File: config.mk
export PLATFORM = asap7
export DESIGN_NAME = serializador_dato
export DESIGN_NICKNAME = d
export VERILOG_FILES = /design/src/rtl/serializador_pkg.sv /design/src/rtl/serializador_dato_tick.sv /design/src/rtl/serializador_dato.sv
export SDC_FILE = /design/constraint.sdc
export NUM_CORES = 1
export LEC_CHECK = 0
export BUFFER_PORTS_ARGS = -buffer_cell BUFx3_ASAP7_75t_R
export CAP_MARGIN = 10
export CORE_AREA = 1.2 1.2 8.4 8.6
export CORNER = BC
export DETAILED_ROUTE_END_ITERATION = 10
export DIE_AREA = 0 0 9.6 9.8
export PLACE_DENSITY = 0.81
export SYNTH_ARGS = -nofsm -noshare
export SYNTH_HDL_FRONTEND = slang
export SYNTH_SLANG_ARGS = --single-unit
File: constraint.sdc
# times in ps, capacitances in fF
create_clock -name clk -period 235 [get_ports clk]
set_input_delay 70.5 -clock clk [delete_from_list [all_inputs] [get_ports clk]]
set_output_delay 70.5 -clock clk [all_outputs]
set_load 1 [all_outputs]
File: src/rtl/serializador_pkg.sv
// Shared types and defaults for the serializador_dato word serializer.
package serializador_pkg;

    typedef enum logic {
        IDLE  = 1'b0,
        SHIFT = 1'b1
    } estado_t;

    localparam int unsigned ANCHO_DEF  = 8;
    localparam int unsigned DIV_DEF    = 2;
    localparam int unsigned CONT_W_DEF = 16;

    // Bit-index width, with room for the optional parity bit.
    function automatic int unsigned idx_ancho(input int unsigned ancho);
        return $clog2(ancho + 2);
    endfunction

endpackage

File: src/rtl/serializador_dato_tick.sv
// Free-running bit-rate divider: tick is high one clk in every DIV.
module generador_tick
    import serializador_pkg::*;
#(
    parameter int unsigned DIV = DIV_DEF
) (
    input  logic clk,
    input  logic reset,
    output logic tick
);

    localparam int unsigned    CNT_W   = (DIV > 1) ? $clog2(DIV) : 1;
    localparam logic [CNT_W-1:0] CNT_MAX = CNT_W'(DIV - 1);

    logic [CNT_W-1:0] r_cnt;
    logic [CNT_W-1:0] w_cnt_nxt;
    logic             r_tick;

    always_comb begin
        w_cnt_nxt = (r_cnt == CNT_MAX) ? '0 : r_cnt + CNT_W'(1);
    end

    // tick is registered from the next count so it equals (r_cnt == DIV-1)
    always_ff @(posedge clk or negedge reset) begin
        if (!reset) begin
            r_cnt  <= '0;
            r_tick <= (CNT_MAX == '0);
        end else begin
            r_cnt  <= w_cnt_nxt;
            r_tick <= (w_cnt_nxt == CNT_MAX);
        end
    end

    assign tick = r_tick;

endmodule

File: src/rtl/serializador_dato.sv
// MSB-first serializer with a one-word holding buffer feeding detector_secuencia.
// Define SERIALIZADOR_PARIDAD_EN to append an even-parity bit to every frame.
module serializador_dato
    import serializador_pkg::*;
#(
    parameter int unsigned ANCHO  = ANCHO_DEF,
    parameter int unsigned DIV    = DIV_DEF,
    parameter int unsigned CONT_W = CONT_W_DEF
) (
    input  logic              clk,
    input  logic              reset,
    input  logic [ANCHO-1:0]  entrada,
    input  logic              entrada_valida,
    output logic              entrada_listo,
    output logic              dato,
    output logic              dato_valido,
    output logic              ocupado,
    output logic [CONT_W-1:0] palabras_enviadas
);

`ifdef SERIALIZADOR_PARIDAD_EN
    localparam int unsigned TRAMA = ANCHO + 1;
`else
    localparam int unsigned TRAMA = ANCHO;
`endif
    localparam int unsigned      IDX_W   = idx_ancho(ANCHO);
    localparam logic [IDX_W-1:0] IDX_ULT = IDX_W'(TRAMA - 1);

    estado_t           r_estado, w_estado_nxt;
    logic [ANCHO-1:0]  r_buf, w_buf_nxt;
    logic              r_buf_lleno, w_buf_lleno_nxt;
    logic [TRAMA-1:0]  r_shift, w_shift_nxt;
    logic [IDX_W-1:0]  r_idx, w_idx_nxt;
    logic [CONT_W-1:0] r_cont, w_cont_nxt;
    logic              r_listo, r_dato, r_dato_valido, r_ocupado;
    logic              w_tick, w_acepta, w_carga;

    generador_tick #(.DIV(DIV)) u_tick (
        .clk   (clk),
        .reset (reset),
        .tick  (w_tick)
    );

    function automatic logic [TRAMA-1:0] trama_de(input logic [ANCHO-1:0] w);
`ifdef SERIALIZADOR_PARIDAD_EN
        return {w, ^w};
`else
        return w;
`endif
    endfunction

    // Accept and reload are exclusive: accept needs an empty buffer, reload a full one.
    always_comb begin
        w_estado_nxt    = r_estado;
        w_buf_nxt       = r_buf;
        w_buf_lleno_nxt = r_buf_lleno;
        w_shift_nxt     = r_shift;
        w_idx_nxt       = r_idx;
        w_cont_nxt      = r_cont;
        w_carga         = 1'b0;
        w_acepta        = entrada_valida && r_listo;

        if (w_acepta) begin
            w_buf_nxt       = entrada;
            w_buf_lleno_nxt = 1'b1;
        end

        if (w_tick) begin
            case (r_estado)
                IDLE: begin
                    if (r_buf_lleno) begin
                        w_carga      = 1'b1;
                        w_estado_nxt = SHIFT;
                    end
                end
                SHIFT: begin
                    if (r_idx != IDX_ULT) begin
                        w_shift_nxt = r_shift << 1;
                        w_idx_nxt   = r_idx + IDX_W'(1);
                    end else begin
                        if (r_cont != '1) begin
                            w_cont_nxt = r_cont + CONT_W'(1);
                        end
                        if (r_buf_lleno) begin
                            w_carga = 1'b1;
                        end else begin
                            w_estado_nxt = IDLE;
                        end
                    end
                end
                default: w_estado_nxt = IDLE;
            endcase
        end

        if (w_carga) begin
            w_shift_nxt     = trama_de(r_buf);
            w_buf_lleno_nxt = 1'b0;
            w_idx_nxt       = '0;
        end
    end

    always_ff @(posedge clk or negedge reset) begin
        if (!reset) begin
            r_estado      <= IDLE;
            r_buf         <= '0;
            r_buf_lleno   <= 1'b0;
            r_shift       <= '0;
            r_idx         <= '0;
            r_cont        <= '0;
            r_listo       <= 1'b1;
            r_dato        <= 1'b0;
            r_dato_valido <= 1'b0;
            r_ocupado     <= 1'b0;
        end else begin
            r_estado      <= w_estado_nxt;
            r_buf         <= w_buf_nxt;
            r_buf_lleno   <= w_buf_lleno_nxt;
            r_shift       <= w_shift_nxt;
            r_idx         <= w_idx_nxt;
            r_cont        <= w_cont_nxt;
            r_listo       <= !w_buf_lleno_nxt;
            r_dato        <= (w_estado_nxt == SHIFT) ? w_shift_nxt[TRAMA-1] : 1'b0;
            r_dato_valido <= (w_estado_nxt == SHIFT);
            r_ocupado     <= (w_estado_nxt == SHIFT) || w_buf_lleno_nxt;
        end
    end

    assign entrada_listo     = r_listo;
    assign dato              = r_dato;
    assign dato_valido       = r_dato_valido;
    assign ocupado           = r_ocupado;
    assign palabras_enviadas = r_cont;

endmodule

Word-level counts from Yosys, hierarchy flattened
Cells that the tools add are included.

Memories: 0. Word-level logic and storage cells: 45. Bits in registers: 42. Input port bits: 11. Latch bits: 0. Memory bits (read-only): 0. Memory bits (writable): 0. Output and inout port bits: 20.

Shift operators: 0. $lt $le $gt $ge: 0. Equal/unequal tests: 2. $mul: 0. Mux-type cells: 19. Div/mod/pow operators: 0. Add/sub/neg operators: 3. Reductions and logical operators: 8. Bitwise operators: 2.

Operator list (count): $mux 8 (4); $add 16x1->16 const B (1); $mux 4 (4); $ne 16x16->1 const B (1); $mux 1 (9); $reduce_bool 2->1 (3); $add 4x1->4 const B (1); $ne 4x3->1 const B (1); $pmux 1 s2 (2); $reduce_and 4->1 (1); $reduce_and 3->1 (1); $not 1->1 (2); $add 1x1->1 const B (1); $logic_and 1x1->1 (1); $logic_not 1->1 (1); $logic_or 1x1->1 (1).

Logic depth before layout (Yosys ltp)
Gate-level depths: netlist (run 1).

Word-level depth: 6. Mapped depth: 7. Gate-level depth less buffers: 5.

Modules after synthesis
A second synthesis (run 1) with hierarchy kept.

Cell total of the unflattened synthesis: 198. Area total of the unflattened synthesis: 30.618 sq um.

By module, submodules not included: serializador_dato (sequential area each 15.542 sq um, area an instance 30.122 sq um, cells an instance 195, times used 1); generador_tick (sequential area each 0.379 sq um, area an instance 0.496 sq um, cells an instance 3, times used 1).

Worst setup path before layout (run 1)
OpenSTA, ideal clock, no wires.

Path kind: register to register. From: register r_idx[0]. To: register r_cont[15], in the netlist palabras_enviadas[15]. Period minus slack after synthesis: 205.8 ps. Library setup time: 15.2 ps. Buffers on the path: 1. Data required time: 219.8 ps. Arrival time: 190.6 ps. Cell stages (with the launch flop): 7. Setup slack: 29.2 ps. Cell sequence: DFFASRHQNx1 > OR3x1 > OR3x1 > BUFx6f > OR3x1 > OR4x1 > OAI21x1.

Word-level cells in the longest chain between the ends: 3.

RTL lines: from (decl) (RTL line serializador_dato.sv:33) `logic [IDX_W-1:0] r_idx, w_idx_nxt;`; from (signal assigned) (RTL line serializador_dato.sv:119) `r_idx <= w_idx_nxt;`; $ne 4x3->1 (RTL line serializador_dato.sv:77) `if (r_idx != IDX_ULT) begin`; $not 1->1 (no source line); $reduce_and 4->1 (no source line); to (signal assigned) (RTL line serializador_dato.sv:120) `r_cont <= w_cont_nxt;`; to (decl) (RTL line serializador_dato.sv:34) `logic [CONT_W-1:0] r_cont, w_cont_nxt;`.

Every way passes these cells. A chain may end at the register's enable or synchronous reset.

==> impl_metrics.py, run 1 <==
metrics = {
    "status": {
        "outcome": "finished clean",
    },
    "synth": {
        "syn_area_per_cell_um2": 0.160,
        "synth_compound_gate_area_share_pct": 13.9,
        "post-synth-top-area-cell": "DFFASRHQNx1",
        "syn_area_um2": 28.5,
        "synth_comb_area_leader": "simple AND/OR/NAND/NOR gates",
        "yosys_register_bits": 42,
        "yosys.cell_count.top_type": "DFFASRHQNx1",
        "post_synth_arst_share_pct": 100,
        "synth_commonest_cells": "DFFASRHQNx1, INVx1, NOR2x1, AO21x1, XNOR2x2",
        "dominant_register_cell_in_the_synthesized_netlist": "DFFASRHQNx1",
        "seq_area_frac_synth_pct": 55.9,
        "synth_fa_ha_area_share_pct": 0,
        "synth.top_cell.area_share_pct": 55.9,
        "synth.distinct_cells": 25,
        "yosys_warnings": 1,
        "synthSimpleGateAreaFrac_pct": 17.7,
        "synth-xor-area-share_pct": 5.63,
        "mapped_cells": 178,
        "ys_top_cells_by_area": "DFFASRHQNx1, XNOR2x2, INVx1",
    },
    "detailed_routing": {
        "route.layer.m2.wl_um": 159,
        "post_drt_via_cell_ratio": 5.98,
        "drt-initial-drc-count": 38,
        "drt-pass1-iter-count": 3,
        "top_layer": "M5",
        "dr_wl_m4_um": 46,
        "avgRoutedWirePerCell_um": 1.45,
        "dr_wl_m3_um": 230,
        "drc_violation_count_after_routing": 0,
        "num_vias": 1853,
        "drt.antenna.violating_nets": 0,
        "wirelength_um": 450,
    },
    "cts": {
        "clock-root-buffer": "BUFx2",
        "postCtsHoldBufs": 0,
        "cts_repair_resize_count": 0,
        "cts_inserted_buffers": 5,
        "ctsLongestPathBuffers": 2,
        "cts_num_sinks": 42,
        "clk_pin_slew_worst_paths_ps": 27,
        "cts_tree": "built",
        "post-cts-setup-buffer-count": 0,
        "h-tree-depth": 2,
        "latest_clock_arrival_within_the_worst_skew_pair_ps": 39,
    },
    "critical_path": {
        "startpoint_type": "register",
        "reg2reg_depth": 5,
        "critical_path.endpoint": "palabras_enviadas[15]",
        "top_cell_family_by_delay_on_the_critical_path": "simple AND/OR/NAND/NOR gates",
        "crit_start": "dato_valido",
        "path_depth": 5,
        "critical_path.max_stage_delay_ps": 54,
        "cpMostUsedCell": "OR3x1",
        "critPathCaptureType": "register",
        "cp.required_ps": 260,
        "crit_path_top_delay_cell": "DFFASRHQNx1",
        "setup.reg_to_reg.worst_slack_ps": 20,
        "crit-reg2reg-launch": "dato_valido",
        "arrival_time_of_the_worst_setup_path_ps": 240,
        "worstPathMaxFanout": 9,
        "critical_path.reg2reg.endpoint": "palabras_enviadas[15]",
        "crit_chain": "OR2x2, OR3x1, OR3x1, OR4x1, OAI21x1",
        "setup.worst_path.class": "reg2reg",
        "worstPathBufferInverterCount": 0,
    },
    "timing": {
        "max_slew.worst_pin.slew_ps": 94.8,
        "fin_crit_sh_pct": 91.5,
        "timing.final.crit_period_ps": 215,
        "final_hold_viol_count": 0,
        "setup_viol": 0,
        "achievable_clock_frequency_mhz": 4650,
        "max-slew-margin-rel_pct": 70.4,
        "final_total_negative_setup_slack_ps": 0,
        "clock_skew_ps": 4.12,
        "fin_hold_ws_ps": 38.1,
        "rsz0062_at_grt": "no",
        "final.setup.worst_slack_ps": 20.0,
        "maxSlewViolCount": 0,
    },
    "min_path": {
        "timing.hold.worst.class": "in2async",
    },
    "floorplan": {
        "row_count": 26,
        "die_height_um": 9.80,
        "initial_utilization_pct": 57.0,
        "die-area_um2": 94.1,
        "floorplan.die.width_um": 9.60,
        "placeableCoreArea_um2": 50.0,
        "top_level_ports": 31,
    },
    "power": {
        "leakagePower_nw": 16.1,
        "vdd_drop_max_mv": 4.76,
        "p_per_area_nw_per_um2": 23000,
    },
    "placed_design": {
        "place_congestion": 0.540,
        "io_buffer_count": 30,
        "hpwlAfterDp_um": 343,
        "worst_slack_at_placement_ps": 26.3,
    },
    "grt": {
        "grt_first_pass_wirelength_um": 768,
        "grt_pass1_vias": 1791,
        "global_route.overflow_total": 0,
        "grt_max_degree": 43,
        "globalRouteTotalUtil_pct": 6.25,
    },
    "layout": {
        "layout.core_utilization_pct": 70.2,
        "num-fill-cells": 266,
        "area_growth_pct": 23.2,
        "finalNetCount": 268,
        "layout-drive-gt1-share_pct": 30.2,
        "antenna_cells": 0,
    },
    "flow_run": {
        "drv_cap": 0,
    },
}
[metrics by stage]
| stage | cells | power, mW | area, um^2 |
|---|---|---|---|
| after floorplan | 219 | 0.619 | 30.3 |
| after global placement | 302 | 0.684 | 34.5 |
| after detailed placement | 302 | 0.689 | 34.5 |
| after CTS | 310 | 0.811 | 35.1 |
| after global routing | 310 | 0.839 | 35.1 |
| final | 310 | 0.808 | 35.1 |
[worst reg2reg max path, delay by kind of cell, from the launching register on]
kind,cells,stage delay [ps]
and+or+nand+nor,4,135
DFF,1,54
AOI/OAI and AO/OA,1,12
[cell usage in the layout, fill, tap and decap left out]
master / netlist / layout
OAI22x1: 2 / 2
NOR3x1: 3 / 3
OA211x2: 2 / 2
AND3x1: 5 / 5
OA222x2: 6 / 6
OR3x1: 6 / 6
XNOR2x2: 10 / 10
OR4x1: 6 / 6
INVx3: 0 / 1
INVx1: 34 / 34
OR3x2: 1 / 1
BUFx3: 0 / 36
DFFASRHQNx1: 42 / 42
OR2x2: 5 / 5
AND2x2: 6 / 6
OAI21x1: 4 / 4
TIEHIx1: 1 / 42
AOI21x1: 4 / 4
AO21x1: 11 / 11
OA21x2: 3 / 3
NAND2x1: 2 / 2
AND4x1: 3 / 3
OR5x1: 2 / 2
AO222x2: 1 / 1
NOR2x1: 14 / 14
BUFx2: 4 / 7
[cell type report]
type	count	area, um^2	share of cell area, %
Sequential cell	42	15.9	45.3
Inverter	34	1.49	4.24
Clock inverter	1	0.0729	0.208
Clock buffer	7	0.510	1.45
Tie cell	42	1.84	5.23
Tap cell	52	1.52	4.32
Timing Repair Buffer	36	3.15	8.97
Multi-Input combinational cell	96	10.6	30.2
[logic make-up (layout without fill, tap and decap cells)]
kind of cell | after synthesis | count (layout)
simple gates | 53 | 53
flops | 42 | 42
buf+inv | 39 | 78
compound gates | 33 | 33
xor+xnor | 10 | 10
other cells | 1 | 42
[power by group]
part           internal, mW  switching, mW  total [mW]
Clock                0.0420         0.0843       0.126
Combinational         0.169          0.156       0.325
Sequential            0.313         0.0442       0.357
Total                 0.523          0.285       0.808
[registers in the layout (all words and copies together), names as in the netlist]
signal / cells
dato: 1
dato_valido: 1
entrada_listo: 1
ocupado: 1
palabras_enviadas: 16
r_buf: 8
r_buf_lleno: 1
r_idx: 4
r_shift: 8
u_tick.r_cnt: 1
[metal layers]
| metal | vias to the layer above | track usage, % |
|---|---|---|
| M7 | - | 0 |
| M6 | 0 | 0 |
| M5 | 0 | 2.03 |
| M4 | 23 | 2.67 |
| M3 | 102 | 12.6 |
| M2 | 1022 | 13.2 |
| M1 | 706 | - |
[worst min-delay path by stage]
stage                                  endpoint                  start  cells after the start
after floorplan                      r_shift[0]             r_shift[0]                      1
after global placement               r_shift[0]             r_shift[0]                      1
after detailed placement  palabras_enviadas[15]  palabras_enviadas[15]                      1
after CTS                              r_buf[0]             entrada[0]                      2
after global routing                   r_buf[0]             entrada[0]                      2
final                                  r_buf[0]                  reset                      1
No activity file was read; power rests on OpenSTA's default activity.
==> inputs of run 2 (changes only) <==
CAP_MARGIN = 20   (was 10)
CORE_AREA = 1.2 1.2 8.2 8.4   (was 1.2 1.2 8.4 8.6)
DIE_AREA = 0 0 9.4 9.6   (was 0 0 9.6 9.8)
PLACE_DENSITY = 0.85   (was 0.81)
clock period = 275 ps   (was 235 ps; I/O delays follow)
==> impl_metrics.py, run 2 (same netlist as run 1, synthesis figures left out) <==
metrics = {
    "floorplan": {
        "row_count": 26,
        "die-area_um2": 90.2,
        "floorplan.die.width_um": 9.40,
        "placeableCoreArea_um2": 48.5,
        "initial_utilization_pct": 58.7,
        "die_height_um": 9.60,
        "top_level_ports": 31,
    },
    "detailed_routing": {
        "wirelength_um": 446,
        "drc_violation_count_after_routing": 0,
        "num_vias": 1872,
        "post_drt_via_cell_ratio": 6.18,
        "drt-initial-drc-count": 28,
        "avgRoutedWirePerCell_um": 1.47,
        "drt.antenna.violating_nets": 0,
        "drt-pass1-iter-count": 3,
    },
    "layout": {
        "non_filler_instances": 303,
        "area_growth_pct": 21.4,
        "finalNetCount": 262,
        "mostFrequentLayoutCells": "DFFASRHQNx1, TIEHIx1, INVx1, BUFx3, NOR2x1",
        "final_cell_area_um2": 34.6,
        "antenna_cells": 0,
        "flip_flop_count_of_the_largest_register_after_layout": 16,
        "layout-drive-gt1-share_pct": 28.3,
    },
    "flow_run": {
        "drv_cap": 0,
    },
    "critical_path": {
        "top_cell_family_by_delay_on_the_critical_path": "simple AND/OR/NAND/NOR gates",
        "worstPathBufferInverterCount": 0,
        "setup.worst_path.class": "reg2reg",
        "arrival_time_of_the_worst_setup_path_ps": 253,
        "worstPathMaxFanout": 9,
        "cp.required_ps": 300,
        "critical_path.max_stage_delay_ps": 61,
        "crit_path_top_delay_cell": "DFFASRHQNx1",
        "cpMostUsedCell": "OR3x1",
        "crit_chain": "OR3x1, OR3x1, OR3x1, OR4x1, OAI21x1",
        "startpoint_type": "register",
        "critPathCaptureType": "register",
    },
    "min_path": {
        "timing.hold.worst.class": "reg2reg",
    },
    "cts": {
        "clock-root-buffer": "BUFx2",
        "cts_repair_resize_count": 0,
        "post-cts-setup-buffer-count": 0,
        "postCtsHoldBufs": 0,
        "latest_clock_arrival_within_the_worst_skew_pair_ps": 39,
        "h-tree-depth": 2,
        "cts_num_sinks": 42,
        "clk_pin_slew_worst_paths_ps": 27,
        "cts_tree": "built",
        "cts_inserted_buffers": 5,
        "ctsLongestPathBuffers": 2,
    },
    "placed_design": {
        "hpwlAfterDp_um": 331,
        "post_placement_cell_count": 296,
        "place_congestion": 0.544,
        "standard_cell_area_after_detailed_placement_um2": 34.0,
        "io_buffer_count": 30,
        "worst_slack_at_placement_ps": 52.8,
    },
    "power": {
        "vdd_drop_max_mv": 4.28,
        "p_per_area_nw_per_um2": 19600,
        "leakagePower_nw": 15.7,
    },
    "timing": {
        "timing.final.crit_period_ps": 228,
        "achievable_clock_frequency_mhz": 4390,
        "final_hold_viol_count": 0,
        "fin_crit_sh_pct": 82.8,
        "fin_hold_ws_ps": 39.5,
        "final.setup.worst_slack_ps": 47.4,
        "clock_skew_ps": 3.78,
        "final_total_negative_setup_slack_ps": 0,
        "maxSlewViolCount": 0,
        "rsz0062_at_grt": "no",
        "setup_viol": 0,
        "max-slew-margin-rel_pct": 68.7,
        "max_slew.worst_pin.slew_ps": 100,
    },
    "grt": {
        "use_m4_pct": 1.77,
        "grt-busiest-layer": "M3",
        "gr-usage-m3_pct": 13.5,
        "grt_first_pass_wirelength_um": 736,
        "grt_max_degree": 43,
        "global_route.overflow_total": 0,
        "grt_pass1_vias": 1735,
        "grt_use_m2_pct": 13.4,
        "globalRouteTotalUtil_pct": 6.43,
    },
    "status": {
        "outcome": "finished clean",
    },
}
[run 2: changes by cell type in the layout (fill, tap and decap cells not counted)]
cell   previous run  this run
BUFx8             0         1
BUFx3            36        30
BUFx2             7         5
[run 2: power breakdown]
part / switching, mW / total [mW] / internal [mW]
combinational: 0.116 / 0.245 / 0.129
clock: 0.0717 / 0.115 / 0.0430
sequential: 0.0530 / 0.320 / 0.267
total: 0.241 / 0.679 / 0.439
[run 2: metal layers]
layer  vias up  wire (um)
M7           -          0
M6           0          0
M5           0         21
M4          29         29
M3         100        229
M2        1050        165
M1         693          -
[run 2: cell type report]
class / instances / area (um^2)
Inverter: 34 / 1.49
Clock inverter: 1 / 0.0729
Clock buffer: 6 / 0.539
Fill cell: 260 / 13.9
Timing Repair Buffer: 30 / 2.62
Multi-Input combinational cell: 96 / 10.6
Tap cell: 52 / 1.52
Tie cell: 42 / 1.84
Sequential cell: 42 / 15.9
[run 2: worst paths after layout]
kind | start | to | slack (ps) | cells after the start
max | r_idx[1] | palabras_enviadas[15] | 47 | 5
min | r_shift[0] | r_shift[0] | 40 | 1
max reg2reg | r_idx[1] | palabras_enviadas[15] | 47 | 5
min reg2reg | r_shift[0] | r_shift[0] | 40 | 1
max in group asynchronous | reset | entrada_listo | 174 | 1
min in group asynchronous | reset | palabras_enviadas[7] | 48 | 1
[run 2: per-stage QoR]
stage          util [%]  total power [mW]
2_1_floorplan         -             0.529
3_3_place_gp       70.1             0.564
3_5_place_dp       70.1             0.570
4_1_cts            71.3             0.680
5_1_grt            71.3             0.703
6_report           71.3             0.679
